## config.mk

```make
export PLATFORM = ihp-sg13g2
export DESIGN_NAME = axis_cfg_seq_flat
export DESIGN_NICKNAME = d
export VERILOG_FILES = /design/src/rtl/axis_cfg_seq_pkg.sv /design/src/rtl/axis_cfg_seq_if.sv /design/src/rtl/axis_cfg_seq_gap.sv /design/src/rtl/axis_cfg_seq.sv /design/src/flat_wrapper.sv
export SDC_FILE = /design/constraint.sdc
export NUM_CORES = 1
export LEC_CHECK = 0
export BUFFER_PORTS_ARGS = -buffer_cell sg13g2_buf_4
export CORE_MARGIN = 25
export CORE_UTILIZATION = 51
export CTS_CLUSTER_DIAMETER = 120
export DETAILED_ROUTE_END_ITERATION = 10
export GPL_ROUTABILITY_DRIVEN = 1
export PLACE_DENSITY = 0.85
export SLEW_MARGIN = 10
export SYNTH_ARGS = -nofsm -noshare
export SYNTH_HDL_FRONTEND = slang
export SYNTH_HIERARCHICAL = 1
export SYNTH_SLANG_ARGS = --single-unit
```

## constraint.sdc

```tcl
create_clock -name clk -period 1.2 [get_ports clk]
set_input_delay 0.36 -clock clk [delete_from_list [all_inputs] [get_ports clk]]
set_output_delay 0.36 -clock clk [all_outputs]
set_load 0.02 [all_outputs]
```

## src/rtl/axis_cfg_seq_pkg.sv

```systemverilog
// Shared definitions for the config-bus sequencer: FSM state encoding and
// transfer-direction constants.
package axis_pkg;

  typedef enum logic [2:0] {
    IDLE = 3'd0,
    SEL  = 3'd1,
    ADDR = 3'd2,
    LEN  = 3'd3,
    GAP  = 3'd4
  } seq_state_e;

  localparam logic DIR_WR = 1'b0;
  localparam logic DIR_RD = 1'b1;

  localparam int CNT_WIDTH = 16;

endpackage

```

## src/rtl/axis_cfg_seq_if.sv

```systemverilog
// Command handshake plus config-bus bundle between a command issuer (master)
// and the sequencer (slave).
interface axis_cfg_seq_if #(
  parameter int CFG_AWIDTH = 5,
  parameter int CFG_DWIDTH = 32
) ();

  logic                  cmd_valid;
  logic                  cmd_ready;
  logic                  cmd_dir;
  logic [CFG_DWIDTH-1:0] cmd_addr;
  logic [CFG_DWIDTH-1:0] cmd_len;
  logic [CFG_AWIDTH-1:0] cfg_addr;
  logic [CFG_DWIDTH-1:0] cfg_data;
  logic                  cfg_valid;
  logic                  busy;
  logic [15:0]           cmd_count;

  modport master (
    output cmd_valid, cmd_dir, cmd_addr, cmd_len,
    input  cmd_ready, cfg_addr, cfg_data, cfg_valid, busy, cmd_count
  );

  modport slave (
    input  cmd_valid, cmd_dir, cmd_addr, cmd_len,
    output cmd_ready, cfg_addr, cfg_data, cfg_valid, busy, cmd_count
  );

endinterface

```

## src/rtl/axis_cfg_seq_gap.sv

```systemverilog
// Post-command idle-gap down-counter; only instantiated when
// AXIS_CFG_SEQ_GAP_EN is defined. last_o marks the final GAP cycle.
module axis_cfg_seq_gap #(
  parameter int GAP_CYCLES = 4
) (
  input  logic clk,
  input  logic rst,
  input  logic load_i,
  input  logic en_i,
  output logic last_o
);

  localparam int GW = (GAP_CYCLES < 2) ? 1 : $clog2(GAP_CYCLES + 1);

  logic [GW-1:0] cnt_q;
  logic [GW-1:0] cnt_d;

  // Load on the LEN beat, count down to zero while in GAP.
  always_comb begin
    cnt_d = cnt_q;
    if (load_i) begin
      cnt_d = GW'(GAP_CYCLES);
    end else if (en_i && (cnt_q != {GW{1'b0}})) begin
      cnt_d = cnt_q - GW'(1);
    end else begin
      cnt_d = cnt_q;
    end
  end

  // Counter register.
  always_ff @(posedge clk) begin
    if (rst) begin
      cnt_q <= {GW{1'b0}};
    end else begin
      cnt_q <= cnt_d;
    end
  end

  // A load of 0 still gives one GAP cycle, hence "<= 1".
  assign last_o = (cnt_q <= GW'(1));

endmodule

```

## src/rtl/axis_cfg_seq.sv

```systemverilog
// Turns one accepted command into three back-to-back config beats
// (path select, start address, length). Optional macro AXIS_CFG_SEQ_GAP_EN
// adds an idle GAP state of GAP_CYCLES cycles after each command.
module axis_cfg_seq
  import axis_pkg::*;
#(
  parameter int CFG_ID_WR  = 1,
  parameter int CFG_ID_RD  = 2,
  parameter int CFG_ADDR   = 23,
  parameter int CFG_DATA   = 24,
  parameter int CFG_AWIDTH = 5,
  parameter int CFG_DWIDTH = 32,
  parameter int GAP_CYCLES = 4
) (
  input  logic          clk,
  input  logic          rst,
  axis_cfg_seq_if.slave bus
);

  localparam logic [CFG_AWIDTH-1:0] ID_WR_C = CFG_AWIDTH'(CFG_ID_WR);
  localparam logic [CFG_AWIDTH-1:0] ID_RD_C = CFG_AWIDTH'(CFG_ID_RD);
  localparam logic [CFG_AWIDTH-1:0] ADDR_C  = CFG_AWIDTH'(CFG_ADDR);
  localparam logic [CFG_AWIDTH-1:0] DATA_C  = CFG_AWIDTH'(CFG_DATA);

  seq_state_e            state_q;
  logic [CFG_DWIDTH-1:0] addr_q;
  logic [CFG_DWIDTH-1:0] len_q;
  logic                  cmd_ready_q;
  logic                  busy_q;
  logic                  cfg_valid_q;
  logic [CFG_AWIDTH-1:0] cfg_addr_q;
  logic [CFG_DWIDTH-1:0] cfg_data_q;
  logic [CNT_WIDTH-1:0]  cmd_count_q;

`ifdef AXIS_CFG_SEQ_GAP_EN
  logic gap_last_s;

  axis_cfg_seq_gap #(
    .GAP_CYCLES (GAP_CYCLES)
  ) u_gap (
    .clk    (clk),
    .rst    (rst),
    .load_i (state_q == LEN),
    .en_i   (state_q == GAP),
    .last_o (gap_last_s)
  );
`else
  // GAP_CYCLES has no effect without the gap stage.
  logic unused_gap_s;
  assign unused_gap_s = (GAP_CYCLES != 0);
`endif

  // Sequencer FSM; outputs are set on the edge entering each state.
  always_ff @(posedge clk) begin
    if (rst) begin
      state_q     <= IDLE;
      addr_q      <= {CFG_DWIDTH{1'b0}};
      len_q       <= {CFG_DWIDTH{1'b0}};
      cmd_ready_q <= 1'b1;
      busy_q      <= 1'b0;
      cfg_valid_q <= 1'b0;
      cfg_addr_q  <= {CFG_AWIDTH{1'b0}};
      cfg_data_q  <= {CFG_DWIDTH{1'b0}};
      cmd_count_q <= 16'd0;
    end else begin
      case (state_q)
        IDLE: begin
          if (bus.cmd_valid && cmd_ready_q) begin
            addr_q <= bus.cmd_addr;
            len_q  <= bus.cmd_len;
            // Zero-length commands are consumed without any beats.
            if (bus.cmd_len != {CFG_DWIDTH{1'b0}}) begin
              state_q     <= SEL;
              cmd_ready_q <= 1'b0;
              busy_q      <= 1'b1;
              cfg_valid_q <= 1'b1;
              cfg_addr_q  <= (bus.cmd_dir == DIR_RD) ? ID_RD_C : ID_WR_C;
              cfg_data_q  <= {CFG_DWIDTH{1'b0}};
            end
          end
        end
        SEL: begin
          state_q    <= ADDR;
          cfg_addr_q <= ADDR_C;
          cfg_data_q <= addr_q;
        end
        ADDR: begin
          state_q     <= LEN;
          cfg_addr_q  <= DATA_C;
          cfg_data_q  <= len_q;
          cmd_count_q <= cmd_count_q + 16'd1;
        end
        LEN: begin
          cfg_valid_q <= 1'b0;
          cfg_addr_q  <= {CFG_AWIDTH{1'b0}};
          cfg_data_q  <= {CFG_DWIDTH{1'b0}};
`ifdef AXIS_CFG_SEQ_GAP_EN
          state_q     <= GAP;
`else
          state_q     <= IDLE;
          cmd_ready_q <= 1'b1;
          busy_q      <= 1'b0;
`endif
        end
`ifdef AXIS_CFG_SEQ_GAP_EN
        GAP: begin
          if (gap_last_s) begin
            state_q     <= IDLE;
            cmd_ready_q <= 1'b1;
            busy_q      <= 1'b0;
          end
        end
`endif
        default: begin
          state_q     <= IDLE;
          cmd_ready_q <= 1'b1;
          busy_q      <= 1'b0;
          cfg_valid_q <= 1'b0;
          cfg_addr_q  <= {CFG_AWIDTH{1'b0}};
          cfg_data_q  <= {CFG_DWIDTH{1'b0}};
        end
      endcase
    end
  end

  assign bus.cmd_ready = cmd_ready_q;
  assign bus.busy      = busy_q;
  assign bus.cfg_valid = cfg_valid_q;
  assign bus.cfg_addr  = cfg_addr_q;
  assign bus.cfg_data  = cfg_data_q;
  assign bus.cmd_count = cmd_count_q;

endmodule

```

## src/flat_wrapper.sv

```systemverilog
// flat-port wrapper written by rule: the top's interface ports become plain ports
module axis_cfg_seq_flat import axis_pkg::*;
#(
  parameter int CFG_ID_WR  = 1,
  parameter int CFG_ID_RD  = 2,
  parameter int CFG_ADDR   = 23,
  parameter int CFG_DATA   = 24,
  parameter int CFG_AWIDTH = 5,
  parameter int CFG_DWIDTH = 32,
  parameter int GAP_CYCLES = 4
)
  (clk, rst, bus_cmd_valid, bus_cmd_dir, bus_cmd_addr, bus_cmd_len, bus_cmd_ready, bus_cfg_addr, bus_cfg_data, bus_cfg_valid, bus_busy, bus_cmd_count);
  axis_cfg_seq_if #(.CFG_AWIDTH(CFG_AWIDTH), .CFG_DWIDTH(CFG_DWIDTH)) bus_i ();
  input  logic clk;
  input  logic rst;
  input wire logic [$bits(bus_i.cmd_valid)-1:0] bus_cmd_valid;
  input wire logic [$bits(bus_i.cmd_dir)-1:0] bus_cmd_dir;
  input wire logic [$bits(bus_i.cmd_addr)-1:0] bus_cmd_addr;
  input wire logic [$bits(bus_i.cmd_len)-1:0] bus_cmd_len;
  output wire logic [$bits(bus_i.cmd_ready)-1:0] bus_cmd_ready;
  output wire logic [$bits(bus_i.cfg_addr)-1:0] bus_cfg_addr;
  output wire logic [$bits(bus_i.cfg_data)-1:0] bus_cfg_data;
  output wire logic [$bits(bus_i.cfg_valid)-1:0] bus_cfg_valid;
  output wire logic [$bits(bus_i.busy)-1:0] bus_busy;
  output wire logic [$bits(bus_i.cmd_count)-1:0] bus_cmd_count;
  assign bus_i.cmd_valid = bus_cmd_valid;
  assign bus_i.cmd_dir = bus_cmd_dir;
  assign bus_i.cmd_addr = bus_cmd_addr;
  assign bus_i.cmd_len = bus_cmd_len;
  assign bus_cmd_ready = bus_i.cmd_ready;
  assign bus_cfg_addr = bus_i.cfg_addr;
  assign bus_cfg_data = bus_i.cfg_data;
  assign bus_cfg_valid = bus_i.cfg_valid;
  assign bus_busy = bus_i.busy;
  assign bus_cmd_count = bus_i.cmd_count;
  axis_cfg_seq #(.CFG_ID_WR(CFG_ID_WR), .CFG_ID_RD(CFG_ID_RD), .CFG_ADDR(CFG_ADDR), .CFG_DATA(CFG_DATA), .CFG_AWIDTH(CFG_AWIDTH), .CFG_DWIDTH(CFG_DWIDTH), .GAP_CYCLES(GAP_CYCLES)) u_core (.clk(clk), .rst(rst), .bus(bus_i));
endmodule
```

==> out/qor.yml, run 1 <==
clocking:
  postCtsHoldBufs: 0
  cts_htree_levels: 5
  ctsRootBufferMaster: "buf_8"
  cts_tree: "done"
  cts_buffer_depth: 3
  clock-sinks: 120
  clk_pin_slew_worst_paths_ps: 30
  clk_latency_ps: 370
  cts_buffers: 49
setup_path:
  startpoint: "u_core/state_q[1]"
  cp.arrival_ps: 1390
  cpPeakStageDelay_ps: 220
  critPathMaxFanout: 6
  rrSetupSlack_ps: 20
  reg2reg_from: "u_core/state_q[1]"
  reg2reg_depth: 6
  crit_slowest_cell: "nor2b_2"
  cp-start-kind: "register"
  reg2reg_to: "u_core/len_q[0]"
  cp-end-kind: "register"
  cp-endpoint: "u_core/len_q[0]"
  crit_chain: "nor2_2, nor2b_2, buf_8, buf_2, nand2_1, a21oi_1"
  path_class: "register to register"
  cp.required_ps: 1420
synth:
  synth_commonest_cells: "nand2_1, dfrbpq_1, a21oi_1"
  synth_compound_area_share_pct: 14.2
  yosysMostFrequentCell: "nand2_1"
  syn_area_um2: 11700
  netlist.top_cell.by_area: "dfrbpq_1"
  synth.avg_cell_area_um2: 16.0
  ys_warn_count: 4
  ys_ff_latch: 120
  muxShareOfSynthArea_pct: 0.622
  netlist-cell-type-count: 30
  synthFlopType: "dfrbpq_1"
  syn_inst: 731
  synthXorXnorAreaFrac_pct: 0.747
  yosysSeqAreaShare_pct: 50.4
  synth_comb_area_leader: "simple AND/OR/NAND/NOR gates"
  synth_top_area_share_pct: 50.4
  synth-simple-area-share_pct: 27.6
  synthTopCellsByArea: "dfrbpq_1, nand2_1, a21oi_1"
die:
  start_util_pct: 52.5
  die_area_um2: 40500
  chipHeight_um: 201
  taps: 0
  die_x_um: 201
  coreArea_um2: 22200
  fp-row-count: 39
  io_pins: 124
drt:
  vias_per_cell: 5.97
  drt-total-wl_um: 31100
  vias: 6696
  drt_pass1_iterations: 5
  drc: 0
  wl_per_cell_um: 27.7
  drtIter0Drc: 562
  postRouteAntennaNets: 0
cells_and_area:
  diodes: 0
  synthToLayoutAreaGrowth_pct: 44.1
  drive_gt1_share_pct: 22.7
  nets: 1183
  final_util_pct: 75.6
global_route:
  grt_max_degree: 17
  overflow: 0
  gr-usage-all-layers_pct: 10.2
  antenna_found_initial: 0
  grt_pass1_wl_um: 46000
  grt_pass1_vias: 6657
pwr:
  leakagePower_nw: 489
  power_density_nw_per_um2: 763
  peakVddDrop_mv: 8.94
sta:
  period_needed_ps: 1180
  max_slew_margin_pct: 92.0
  fmax_mhz: 851
  hold_viol_final: 0
  period_share_pct: 98.0
  drv_fanout: 1
  setup_viol: 0
  setup_tns_ps: 0
  slew_viol_final: 0
  worst_pin_slew_ps: 200
  finClkSkew_ps: 10.3
run_status:
  violations: "max-fanout violations"
  outcome: "finished, violations left"
min_path:
  hold_path_class: "input pin to register"
place:
  dp_hpwl_um: 21600
  portBuffers: 123
  place.gp.congestion: 0.530
job:
  cap_violations: 0
repair_timing:
item,4_1_cts,5_1_grt
gates cloned,0,0
gates resized for setup,6,20
setup endpoints to repair,6,68
setup buffers,0,2
pin swaps,1,2
layer usage:
metal / routed length [µm] / up-vias / GRT usage, %
Metal5: 18 / - / 0
Metal2: 16300 / 3045 / 26.1
Metal4: 2600 / 8 / 1.39
Metal1: - / 3287 / -
Metal3: 12200 / 356 / 14.6
critical path: cells and delay by family (launching register included):
kind / cells / cell delay [ps]
and+or+nand+nor: 3 / 440
AOI/OAI and AO/OA: 1 / 130
buffers and inverters: 2 / 240
DFF: 1 / 210
flip-flops by register name, summed over array words and instances, names as in the netlist:
| name | cells |
|---|---|
| u_core/bus.cmd_ready | 1 |
| u_core/bus.cfg_data | 32 |
| u_core/state_q | 2 |
| u_core/bus.cmd_count | 16 |
| u_core/bus.cfg_valid | 1 |
| u_core/addr_q | 32 |
| u_core/bus.cfg_addr | 4 |
| u_core/len_q | 32 |
kinds of logic after synthesis:
logic type | after synthesis
simple gates | 350
xor+xnor | 6
mux | 4
buf+inv | 79
compound gates | 171
other cells | 1
flops | 120
power by group:
| group | switching [mW] | internal [mW] |
|---|---|---|
| combinational | 0.731 | 0.607 |
| clock | 1.63 | 3.96 |
| sequential | 0.121 | 5.77 |
final cells by class:
type | instances | area (µm²)
sequential | 120 | 5880
fill | 899 | 5410
multi-input combinational | 531 | 5060
timing repair buffer | 286 | 3410
clock buffer | 49 | 1500
tie | 120 | 871
clock inverter | 8 | 43.5
inverter | 7 | 38.1
through the flow:
step	instances	cell area, µm²	setup WS, ps	total power, mW	hold WS (ps)
after global routing	1121	16800	-23.7	13.2	128
after detailed placement	1062	15100	-392	7.15	289
after CTS	1119	16700	1.41	12.7	141
after global placement	1060	15100	-225	7.11	286
final	1121	16800	24.4	12.8	167
after floorplan	850	12500	19.1	6.56	275
placed cells by master (no fill, tap or decap), drive strengths merged:
cell type and count:
a21o 21, a21oi 95, a22oi 13, and2 21, and4 4, buf 335, dfrbpq 120, inv 15
mux2 4, nand2 151, nand2b 5, nand3 45, nand3b 41, nand4 26, nor2 15, nor2b 8
nor3 7, nor4 8, o21ai 42, or2 14, or3 5, tiehi 120, xnor2 3, xor2 3
how the worst min path moves through the flow:
stage	startpoint	endpoint	slack, ps	depth (start not counted)
2_1_floorplan	u_core/addr_q[1]	u_core/addr_q[1]	280	2
3_3_place_gp	u_core/bus.cfg_data[26]	u_core/bus.cfg_data[26]	290	2
3_5_place_dp	u_core/addr_q[31]	u_core/addr_q[31]	290	2
4_1_cts	bus_cmd_addr[26]	u_core/addr_q[26]	140	3
5_1_grt	bus_cmd_addr[28]	u_core/addr_q[28]	130	3
6_report	bus_cmd_addr[28]	u_core/addr_q[28]	170	3
Note: power is estimated with default switching activity, not from simulation.
==> run 2, diff against run 1 <==
CORE_UTILIZATION = 46   (was 51)
PLACE_DENSITY = 0.78   (was 0.85)
==> run 2 against run 1 <==
Net effect:
- the flow still finishes with violations (max-fanout violations)
- final cell count down 0.45%
- critical path depth fell by 4
- clock skew is 1.8 ps higher
- sequential cell count is the same
- global-route usage is 1.9 points lower
- sequential power about the same
- clock power down 1%
- combinational power fell by 6%
- largest cell class unchanged
- largest power group unchanged
==> out/qor.yml, run 2 (synthesis gave the netlist of run 1 again) <==
run_status:
  outcome: "finished, violations left"
  violations: "max-fanout violations"
place:
  dp_hpwl_um: 21800  # +0.60%
  dpl_worst_slack_ps: -172  # +220 ps
  portBuffers: 123  # unchanged
  placed_area_um2: 15100  # about the same
  place.gp.congestion: 0.547  # +3.2%
sta:
  period_needed_ps: 1130  # -46.8 ps
  max_slew_margin_pct: 91.1  # -0.90 points
  hold_viol_final: 0  # unchanged
  rsz0062_at_grt: "true"
  fin_ws_ps: 71.2  # +46.8 ps
  finClkSkew_ps: 12.1  # +1.81 ps
  fmax_mhz: 886  # +4.1%
  period_share_pct: 94.1  # -3.9 points
  setup_viol: 0  # unchanged
  hold_slack_ps: 160  # -6.86 ps
  drv_fanout: 1  # unchanged
  worst_pin_slew_ps: 222  # +22.7 ps
  slew_viol_final: 0  # unchanged
clocking:
  cts_tree: "done"
  cts_buffer_depth: 3  # unchanged
  clock-sinks: 120  # unchanged
  clk_pin_slew_worst_paths_ps: 20  # about the same
  cts_htree_levels: 5  # unchanged
  clk_latency_ps: 370  # about the same
  postCtsHoldBufs: 0  # unchanged
  cts_buffers: 49  # unchanged
  ctsRootBufferMaster: "buf_8"
die:
  die_area_um2: 43800  # +8.1%
  start_util_pct: 47.5  # -5.0 points
  io_pins: 124  # unchanged
  die_x_um: 209  # +4.0%
  fp-row-count: 41  # +5.1%
  chipHeight_um: 209  # +4.0%
  taps: 0  # unchanged
  coreArea_um2: 24500  # +10%
cells_and_area:
  diodes: 0  # unchanged
  synthToLayoutAreaGrowth_pct: 43.9
  layout_commonest_cell: "nand2_1"
  nets: 1178  # -0.42%
  design_area_um2: 16800  # -0.17%
  final_util_pct: 68.3  # -7.3 points
  drive_gt1_share_pct: 22.7  # about the same
  final_cell_mix: "nand2_1, buf_4, tiehi, dfrbpq_1, a21oi_1"
drt:
  drtIter0Drc: 418  # -26%
  postRouteAntennaNets: 0  # unchanged
  vias: 6175  # -7.8%
  drc: 0  # unchanged
  wl_per_cell_um: 24.1  # -13%
  drt-total-wl_um: 26900  # -13%
  vias_per_cell: 5.53  # -7.4%
  drt_pass1_iterations: 5  # unchanged
global_route:
  grt_max_degree: 17  # unchanged
  antenna_found_initial: 0  # unchanged
  gr-usage-all-layers_pct: 8.24  # -1.9 points
  grt_pass1_vias: 6436  # -3.3%
  overflow: 0  # unchanged
  grt_pass1_wl_um: 42300  # -8.0%
pwr:
  leakagePower_nw: 618  # +26%
  peakVddDrop_mv: 33.4  # +270%
  power.total_mw: 12.7  # -1.3%
  power_density_nw_per_um2: 755  # -1.1%
job:
  cap_violations: 0  # unchanged
setup_path:
  cpPeakStageDelay_ps: 230  # about the same
  critPathMaxFanout: 6  # unchanged
  reg2reg_from: "u_core/bus.cmd_count[3]"
  startpoint: "u_core/state_q[1]"
  rrSetupSlack_ps: 80  # +60 ps
  path_class: "register to output pin"
  cp.required_ps: 840  # -580 ps
  crit_top_cell: "buf_8"
  crit_slowest_cell: "dfrbpq_2"
  reg2reg_depth: 6  # unchanged
  cp-end-kind: "output pin"
  cp-start-kind: "register"
  crit_chain: "buf_8, buf_8"
  reg2reg_to: "u_core/bus.cmd_count[9]"
  cp.arrival_ps: 770  # -620 ps
min_path:
  min_from: "bus_cmd_addr[17]"
  hold_path_class: "input pin to register"
  holdPathStages: 3  # unchanged
  whs_endpoint: "u_core/addr_q[17]"
run 2: cell count changes in the layout (fill, tap and decap cells not counted), sizes merged:
cell	previous run	this run
buf	335	330
run 2: stage by stage:
step	TNS, ps	cells
2_1_floorplan	0	850
3_3_place_gp	-6300	1055
3_5_place_dp	-8140	1055
4_1_cts	0	1112
5_1_grt	-26.8	1116
6_report	0	1116
run 2: final cells by class:
type | instances | area (µm²)
inverter | 7 | 38.1
sequential | 120 | 5880
timing repair buffer | 281 | 3400
tie | 120 | 871
multi-input combinational | 531 | 5040
fill | 1175 | 7770
clock inverter | 8 | 43.5
clock buffer | 49 | 1500
run 2: how the worst max path moves through the flow:
stage	end	slack, ps	cells after the start
after global routing	bus_cfg_addr[4]	-20	2
after CTS	bus_cmd_ready	10	2
after floorplan	u_core/bus.cfg_addr[2]	20	6
final	bus_cfg_addr[4]	70	2
after detailed placement	u_core/bus.cfg_data[7]	-170	7
after global placement	u_core/bus.cfg_data[31]	-150	7
run 2: report_power, final:
part	switching, mW	internal, mW
logic	0.659	0.596
registers	0.115	5.78
clock network	1.55	3.96
total	2.32	10.3
run 2: per-layer routing:
layer	part of all wire (%)	wire (µm)	GRT usage, %	up-vias
Metal5	0	0	0	-
Metal4	3.5	939	0.0885	0
Metal3	44	11800	13.1	170
Metal1	-	-	-	3268
Metal2	53	14100	20.5	2737
run 2: what timing repair did:
item | in CTS | in global routing
setup buffers | 0 | 4
gates cloned | 0 | 0
gates resized for setup | 4 | 14
endpoints found under the setup margin | 1 | 60
pin swaps | 0 | 2
run 2: critical path: cells and delay by family (launching register included):
family	cells	cell delay, ps
flops	1	230
buf+inv	2	170
==> run 3, diff against run 2 <==
ABC_AREA = 1   (was default)
CORE_MARGIN = 22   (was 25)
PLACE_DENSITY = 0.81   (was 0.78)
==> run 3 against run 2 <==
Net effect:
- sequential share of layout area increased by 3.6 points
- the run ends with max-fanout violations, negative setup slack unresolved
- sequential power increased by 7.3%
- largest cell class unchanged
- sequential cell count unchanged
- combinational power increased by 46%
- critical path type is now register to register
- synthesized area decreased by 19%
- final cell count decreased by 16%
- critical endpoint is now u_core/bus.cmd_count[13]
- clock skew decreased by 7.9 ps
- via count decreased by 19%
- clock-buffer cell count increased by 1
==> out/qor.yml, run 3 <==
die:
  die_area_um2: 35100  # -20%
  chipHeight_um: 187  # -10%
  fp-row-count: 37  # -9.8%
  io_pins: 124  # unchanged
  die_x_um: 187  # -10%
  coreArea_um2: 20000  # -19%
  taps: 0  # unchanged
  start_util_pct: 47.2  # -0.30 points
clocking:
  cts_buffer_depth: 3  # unchanged
  cts_buffers: 49  # unchanged
  clk_latency_ps: 360  # about the same
  cts_tree: "done"
  ctsRootBufferMaster: "buf_8"
  clk_pin_slew_worst_paths_ps: 20  # about the same
  clock-sinks: 120  # unchanged
  postCtsHoldBufs: 0  # unchanged
  cts_htree_levels: 5  # unchanged
synth:
  yosysSeqAreaShare_pct: 62.3  # +12 points
  syn_inst: 554  # -24%
  ys_warn_count: 4  # unchanged
  synth_top_area_share_pct: 62.3  # +12 points
  yosysMostFrequentCell: "dfrbpq_1"
  synth_commonest_cells: "dfrbpq_1, a21oi_1, inv_1"
  synthTopCellsByArea: "dfrbpq_1, a21oi_1, o21ai_1"
  netlist.top_cell.by_area: "dfrbpq_1"
  syn_area_um2: 9440  # -19%
  ys_ff_latch: 120  # unchanged
  netlist-cell-type-count: 20  # -33%
  synthFlopType: "dfrbpq_1"
  synth.avg_cell_area_um2: 17.0  # +6.8%
setup_path:
  cp.required_ps: 1430  # +590 ps
  path_class: "register to register"
  critPathMaxFanout: 3  # -3
  cp-end-kind: "register"
  cp-start-kind: "register"
  cp.arrival_ps: 1580  # +810 ps
place:
  portBuffers: 123  # unchanged
  placed_area_um2: 13100  # -13%
  dp_hpwl_um: 17500  # -19%
  place.gp.congestion: 0.564  # +3.2%
pwr:
  power.total_mw: 13.7  # +7.9%
  leakagePower_nw: 444  # -28%
  peakVddDrop_mv: 13.6  # -59%
  power_density_nw_per_um2: 897  # +19%
sta:
  slew_viol_final: 0  # unchanged
  fin_ws_ps: -148  # -220 ps
  hold_slack_ps: 198  # +37.7 ps
  finClkSkew_ps: 4.15  # -7.95 ps
  period_share_pct: 112  # +18 points
  setup_tns_ps: -748  # -748 ps
  period_needed_ps: 1350  # +220 ps
  setup_viol: 6  # +6
  hold_viol_final: 0  # unchanged
  max_slew_margin_pct: 90.4  # -0.71 points
  worst_pin_slew_ps: 240  # +17.7 ps
  rsz0062_at_grt: "true"
  drv_fanout: 1  # unchanged
  fmax_mhz: 742  # -16%
drt:
  vias_per_cell: 5.32  # -3.8%
  drt-total-wl_um: 23300  # -13%
  postRouteAntennaNets: 0  # unchanged
  drtIter0Drc: 284  # -32%
  drt_pass1_iterations: 4  # -1
  wl_per_cell_um: 24.7  # +2.7%
  vias: 5017  # -19%
  drc: 0  # unchanged
cells_and_area:
  drive_gt1_share_pct: 33.0  # +10 points
  design_area_um2: 15200  # -9.2%
  nets: 1004  # -15%
  fillers: 800  # -32%
  diodes: 0  # unchanged
  final_cell_mix: "buf_4, tiehi, dfrbpq_1, inv_1, buf_1"
  synthToLayoutAreaGrowth_pct: 61.2
  layout_commonest_cell: "buf_4"
global_route:
  antenna_found_initial: 0  # unchanged
  grt_pass1_vias: 5324  # -17%
  overflow: 0  # unchanged
  grt_max_degree: 17  # unchanged
  grt_pass1_wl_um: 36100  # -15%
  gr-usage-all-layers_pct: 8.90  # +0.66 points
job:
  cap_violations: 0  # unchanged
run_status:
  violations: "max-fanout violations, negative setup slack"
  outcome: "finished, violations left"
min_path:
  hold_path_class: "input pin to register"
[run 3: changes by cell type after synthesis, sizes merged, moves of 14 or more]
cell	previous run	this run
or2	14	0
nand3	45	1
nand2	151	46
a21o	21	1
o21ai	42	69
inv	7	81
a22oi	13	32
buf	72	40
nand3b	41	0
and2	21	0
nand4	26	5
[run 3: critical path, cell delays in order (launching register included)]
cell and delay, ps:
dfrbpq_2 190, inv_4 30, nand2_2 50, nor2_2 60
nand4_1 100, buf_2 110, nor3_2 80, nand4_1 100
buf_2 120, nor2_2 80, nand2_2 80, nor2b_2 70
nor2_1 50, nor3_2 80
[run 3: cell type report]
cell class / count / area [µm²] / share of cell area (%)
multi-input cells: 312 / 3210 / 21.1
tie cells: 120 / 871 / 5.72
clock inverters: 8 / 43.5 / 0.286
clock buffers: 50 / 1510 / 9.93
flip-flops and latches: 120 / 5890 / 38.7
repair buffers: 252 / 3240 / 21.3
inverters: 81 / 468 / 3.07
[run 3: worst paths after layout]
kind	slack [ps]	cells past startpoint	endpoint	from
max	-150	13	u_core/bus.cmd_count[13]	u_core/state_q[0]
min	200	3	u_core/addr_q[5]	bus_cmd_addr[5]
max reg2reg	-150	13	u_core/bus.cmd_count[13]	u_core/state_q[0]
min reg2reg	290	2	u_core/addr_q[8]	u_core/addr_q[8]
[run 3: timing repair]
action                     CTS  global route
setup endpoints to repair   28            56
gates resized for setup     12            70
pin swaps                    9            10
setup buffers               14             7
[run 3: logic make-up (layout without fill, tap and decap cells)]
family | Yosys count | after routing | synth area share [%]
buf+inv | 121 | 391 | 7.80
other cells | 1 | 120 | 0.0769
compound gates | 204 | 204 | 20.2
flops | 120 | 120 | 62.3
simple gates | 108 | 108 | 9.63
[run 3: report_power, final]
group          switching [mW]  total (mW)  internal (mW)
combinational           0.956        1.84          0.883
clock                    1.54        5.51           3.97
sequential              0.203        6.32           6.11
[run 3: through the flow]
stage,std cells,util [%],setup slack (ps)
final,943,76.1,-148
after global routing,943,76.1,-299
after global placement,873,65.6,-397
after detailed placement,873,65.6,-404
after CTS,944,74.1,-150
after floorplan,673,-,-161
[run 3: per-layer routing]
layer / vias to the layer above / global-route usage, % / routed length (µm)
Metal5: - / 0 / 0
Metal1: 2628 / - / -
Metal4: 0 / 0.265 / 689
Metal3: 98 / 13.2 / 9720
Metal2: 2291 / 23.4 / 12900
